## src/rtl/pingpong_sched.sv

```systemverilog
// Ping-pong buffer scheduler: swaps reader/writer buffers at frame boundaries once the inactive one is loaded.
// Optional `PINGPONG_SCHED_LOOP_LIMIT_EN adds a loop_limit input that ends playback after N frames.
module pingpong_sched #(
  parameter int unsigned FRAME_CNT_W = 16,
  parameter int unsigned SWAP_GAP    = 2
) (
  input  logic                   clk,
  input  logic                   rst,
  input  logic                   start,
  input  logic                   stop,
  input  logic                   repeat_mode,
  input  logic                   wr_done,
  input  logic                   frame_end,
`ifdef PINGPONG_SCHED_LOOP_LIMIT_EN
  input  logic [FRAME_CNT_W-1:0] loop_limit,
`endif
  output logic                   active_buffer,
  output logic                   wen,
  output logic                   ren,
  output logic                   busy,
  output logic                   pending,
  output logic                   underflow,
  output logic [FRAME_CNT_W-1:0] frame_cnt
);

  localparam logic [1:0] IDLE    = 2'd0;
  localparam logic [1:0] PRELOAD = 2'd1;
  localparam logic [1:0] SWAP    = 2'd2;
  localparam logic [1:0] RUN     = 2'd3;

  // Counter is loaded with GAP-1 so that exactly SWAP_GAP cycles pass with ren=0.
  localparam logic [3:0] GAP_LOAD = 4'(SWAP_GAP - 1);

  logic [1:0]             state, state_n;
  logic [3:0]             gap_cnt, gap_n;
  logic                   stop_req, stop_req_n;
  logic                   act_n, pend_n, unf_n;
  logic                   wen_n, ren_n, busy_n;
  logic [FRAME_CNT_W-1:0] cnt_n, cnt_inc;
  logic                   limit_hit;

  always_comb begin
    state_n    = state;
    gap_n      = gap_cnt;
    stop_req_n = stop_req;
    act_n      = active_buffer;
    pend_n     = pending;
    unf_n      = underflow;
    cnt_n      = frame_cnt;
    cnt_inc    = frame_cnt + 1'b1;
`ifdef PINGPONG_SCHED_LOOP_LIMIT_EN
    limit_hit  = (loop_limit != '0) && (cnt_inc == loop_limit);
`else
    limit_hit  = 1'b0;
`endif

    case (state)
      IDLE: begin
        if (start) begin
          state_n    = PRELOAD;
          unf_n      = 1'b0;
          cnt_n      = '0;
          pend_n     = 1'b0;
          stop_req_n = 1'b0;
        end
      end
      PRELOAD: begin
        if (stop) begin
          state_n = IDLE;
        end else if (wr_done) begin
          act_n   = ~active_buffer;
          state_n = SWAP;
          gap_n   = GAP_LOAD;
        end
      end
      SWAP: begin
        if (stop) stop_req_n = 1'b1;
        if (gap_cnt == '0) state_n = RUN;
        else               gap_n   = gap_cnt - 1'b1;
      end
      RUN: begin
        if (stop) stop_req_n = 1'b1;
        if (frame_end) begin
          cnt_n = cnt_inc;
          if (stop_req || limit_hit) begin
            state_n    = IDLE;
            stop_req_n = 1'b0;
            if (wr_done) pend_n = 1'b1;
          end else if (pending || wr_done) begin
            act_n   = ~active_buffer;
            pend_n  = 1'b0;
            state_n = SWAP;
            gap_n   = GAP_LOAD;
          end else if (repeat_mode) begin
            unf_n = 1'b1;
          end else begin
            unf_n   = 1'b1;
            state_n = IDLE;
          end
        end else if (wr_done) begin
          pend_n = 1'b1;
        end
      end
      default: state_n = IDLE;
    endcase

    // Enables are registered from the next state so they line up with it.
    wen_n  = (state_n == PRELOAD) || ((state_n == RUN) && !pend_n);
    ren_n  = (state_n == RUN);
    busy_n = (state_n != IDLE);
  end

  always_ff @(posedge clk or negedge rst) begin
    if (!rst) begin
      state         <= IDLE;
      gap_cnt       <= '0;
      stop_req      <= 1'b0;
      active_buffer <= 1'b0;
      wen           <= 1'b0;
      ren           <= 1'b0;
      busy          <= 1'b0;
      pending       <= 1'b0;
      underflow     <= 1'b0;
      frame_cnt     <= '0;
    end else begin
      state         <= state_n;
      gap_cnt       <= gap_n;
      stop_req      <= stop_req_n;
      active_buffer <= act_n;
      wen           <= wen_n;
      ren           <= ren_n;
      busy          <= busy_n;
      pending       <= pend_n;
      underflow     <= unf_n;
      frame_cnt     <= cnt_n;
    end
  end

endmodule

```

## config.mk

```make
export PLATFORM = asap7
export DESIGN_NAME = pingpong_sched
export DESIGN_NICKNAME = d
export VERILOG_FILES = /design/src/rtl/pingpong_sched.sv
export SDC_FILE = /design/constraint.sdc
export NUM_CORES = 1
export LEC_CHECK = 0
export BUFFER_PORTS_ARGS = -buffer_cell BUFx2_ASAP7_75t_R
export CELL_PAD_IN_SITES_DETAIL_PLACEMENT = 1
export CELL_PAD_IN_SITES_GLOBAL_PLACEMENT = 1
export CORE_ASPECT_RATIO = 0.5
export CORE_MARGIN = 0.5
export CORE_UTILIZATION = 40
export CORNER = TC
export DETAILED_ROUTE_END_ITERATION = 10
export PLACE_DENSITY_LB_ADDON = 0.1
export RECOVER_POWER = 25
export SLEW_MARGIN = 20
export SYNTH_ARGS = -nofsm -noshare
export SYNTH_HDL_FRONTEND = slang
export SYNTH_SLANG_ARGS = --single-unit
```

## constraint.sdc

```tcl
# times in ps, capacitances in fF
create_clock -name clk -period 400 [get_ports clk]
set_input_delay 40 -clock clk [delete_from_list [all_inputs] [get_ports clk]]
set_output_delay 40 -clock clk [all_outputs]
set_load 5 [all_outputs]
```

==> results.md <==
* Post-synth top flop: DFFASRHQNx1
* Area delta synth->final at 20.6%
* Critical path class: flip-flop to flip-flop
* Slew Viols, Final at 0
* Worst vdd ir at 3.80 mV
* Post-CTS sizing at 0
* Root Buffer Master: BUFx4
* Die width at 11.8 µm
* Reg-to-reg startpoint: frame_cnt[0]$_DFFE_PN0P_
* Aggregate routed wire length at 433 µm
* Synthesized area at 23.3 µm²
* Core area at 54.9 µm²
* Setup crit start kind: flip-flop
* Die area at 75.3 µm²
* DR vias at 1693
* Synth async-reset ratio at 1.00
* Setup Buffers After CTS at 0
* Final setup viols at 0
* Final GP Congestion at 0.500
* Outcome: completed
* Period utilization at 0.766
* Delay-heaviest family, CP: simple AND/OR/NAND/NOR gates
* Slew Limit Headroom at 0.594
* Post-route ant nets at 0
* Largest net degree at the start of global routing at 30
* Distinct cells, synth at 29
* CTS tree: built
* CP required at 438 ps
* I/O Pins at 29
* Worst reg-to-reg setup slack at 93 ps
* Area taken by multi-input logic gates at 10.3 µm²
* H-tree depth at 2
* FP Rows at 19
* PortBufs at 28
* DIE HEIGHT at 6.39 µm
* DR iter-0 viols at 14
* DR pass1 iterations at 3
* Critical Path Sink Type: flip-flop
* Adder-Cell Fraction of Synth Area at 0
* Hold_buf cts at 0
* DRC errors left at 0
* Reg clk slew, reported paths at 22 ps
* Pwr dens at 12500 mW/mm²
* Global-route wire length before repair at 698 µm
* Drt wl/cell at 1.62 µm
* CP Data Arrival Time at 345 ps
* Final setup skew at 3.45 ps
* Drt via density at 6.32
* Post-synthesis compound-gate area fraction at 0.147
* Fin Setup TNS at 0 ps
* Synth warn at 1
* Num CTS Buffers at 5
* Crit-path slowest cell: DFFASRHQNx1
* ANT cells at 0
* Fmax at 3.26 GHz
* GRT overflow at 0
* Leakage at 19.5 nW
* GRT Total Usage at 0.0740
* Worst-Skew Late Latency at 55 ps
* CTS sink cnt at 29
* Worst hold slack at 3.35 ps
* Avg Cell Area, Syn at 0.137 µm²
* Final Hold Fails at 0
* Gate Count Post-Synth at 170
* Crit-path max FO at 7
* Worst Reg-to-Reg Cells at 5
* Slew of the pin with the lowest slew margin at 130 ps
* Final min period at 307 ps
* Worst path bufs/invs at 0
* Crit Reg-Reg Endpoint: frame_cnt[14]$_DFFE_PN0P_
* Largest family of logic cells by synthesized area: simple AND/OR/NAND/NOR gates
* Crit-path max cell delay at 86 ps
* Most frequent CP cell: OR4x1
* Cells along the critical path: OR4x1 > OR4x1 > OR4x1 > OAI21x1 > AND3x2
* Xor/xnor cell area share of the yosys netlist at 0.0282
* Number of global-route vias before repair at 1606
* Simple-gate share of the synthesized area at 0.267
* Hold WC Path Type: input pin to asynchronous set/reset pin
* Share of cells above drive strength 1 at 0.300
* Register Area at 11.0 µm²
* Initial Utilization at 0.424
* RSZ-0062 raised after global routing: no
* Synth Register Bits at 29
* Seq/Total Area, Yosys at 0.473
* Fill cell count at 399
* Dpl hpwl at 321 µm
* CTS Buffer Depth at 2
* Total power draw at 351 µW
* Max Cap Violations at 0
* Final nets at 236
worst max path at each step:
stage,startpoint,slack [ps],depth (start not counted),to
6_report,frame_cnt[0]$_DFFE_PN0P_,93,5,frame_cnt[14]$_DFFE_PN0P_
2_1_floorplan,frame_cnt[0]$_DFFE_PN0P_,112,6,frame_cnt[12]$_DFFE_PN0P_
3_5_place_dp,frame_cnt[0]$_DFFE_PN0P_,97,5,frame_cnt[12]$_DFFE_PN0P_
3_3_place_gp,frame_cnt[0]$_DFFE_PN0P_,102,5,frame_cnt[12]$_DFFE_PN0P_
5_1_grt,frame_cnt[0]$_DFFE_PN0P_,84,5,frame_cnt[14]$_DFFE_PN0P_
4_1_cts,frame_cnt[0]$_DFFE_PN0P_,93,5,frame_cnt[14]$_DFFE_PN0P_
registers in the layout (all words and copies together), names as in the netlist:
register	cells
state	2
wen	1
busy	1
stop_req	1
frame_cnt	16
pending	1
underflow	1
active_buffer	1
ren	1
gap_cnt	4
metrics by stage:
step | instances | utilization | worst slack, ps | cell area [µm²]
after floorplan | 198 | - | 112 | 24.5
after global placement | 260 | 0.497 | 102 | 27.3
after detailed placement | 260 | 0.497 | 97.3 | 27.3
after CTS | 268 | 0.511 | 93.2 | 28.1
after global routing | 268 | 0.511 | 83.8 | 28.1
final | 268 | 0.511 | 93.5 | 28.1
cells in the mapped netlist (4+ instances only):
library cell / number / area share
DFFASRHQNx1: 29 / 0.47
OR2x2: 6 / 0.023
NAND2x1: 7 / 0.026
OR4x1: 6 / 0.026
AND3x1: 14 / 0.053
BUFx2: 4 / 0.013
AND2x2: 8 / 0.030
AND3x2: 4 / 0.018
AO21x1: 7 / 0.026
OAI21x1: 10 / 0.050
INVx1: 31 / 0.058
OR3x1: 16 / 0.060
power breakdown:
| part | leakage (nW) | switching, mW | internal, mW |
|---|---|---|---|
| logic | 14.2 | 0.0902 | 0.0702 |
| registers | 4.45 | 0.0308 | 0.0980 |
| clock network | 0.904 | 0.0352 | 0.0263 |
| total | 19.5 | 0.156 | 0.195 |
logic make-up after synthesis:
logic type	count (synthesis)
AOI/OAI and AO/OA	30
xor gates and xnor gates	4
buffers and inverters	38
DFF	29
other	1
and+or+nand+nor	68
cell type report:
class,count,share of cell area
tie cells,29,0.0452
well taps,38,0.0395
inverters,32,0.0504
clock buffers,5,0.0182
flip-flops and latches,29,0.392
repair buffers,30,0.0790
multi-input cells,102,0.366
clock inverters,3,0.00936
cell usage in the layout, fill, tap and decap left out, drive strengths merged:
cell type,instances
AND2,8
AND3,18
AND4,2
AO21,7
AO221,1
AO32,1
AOI21,3
BUF,35
DFFASRHQN,29
INV,35
NAND2,7
NAND3,1
NOR2,3
OA21,3
OA211,3
OA22,1
OA31,1
OAI21,10
OR2,6
OR3,17
OR4,6
TIEHI,29
XNOR2,4
per-layer routing:
metal / share of wire / global-route usage / wire, µm / vias to the layer above
M1: - / - / - / 649
M5: 0.032 / 0.0281 / 14 / 0
M4: 0.067 / 0.0314 / 29 / 24
M3: 0.49 / 0.143 / 211 / 74
M6: 0 / 0 / 0 / 0
M7: 0 / 0 / 0 / -
M2: 0.41 / 0.163 / 178 / 946
Power figures use the tool's default switching activity.
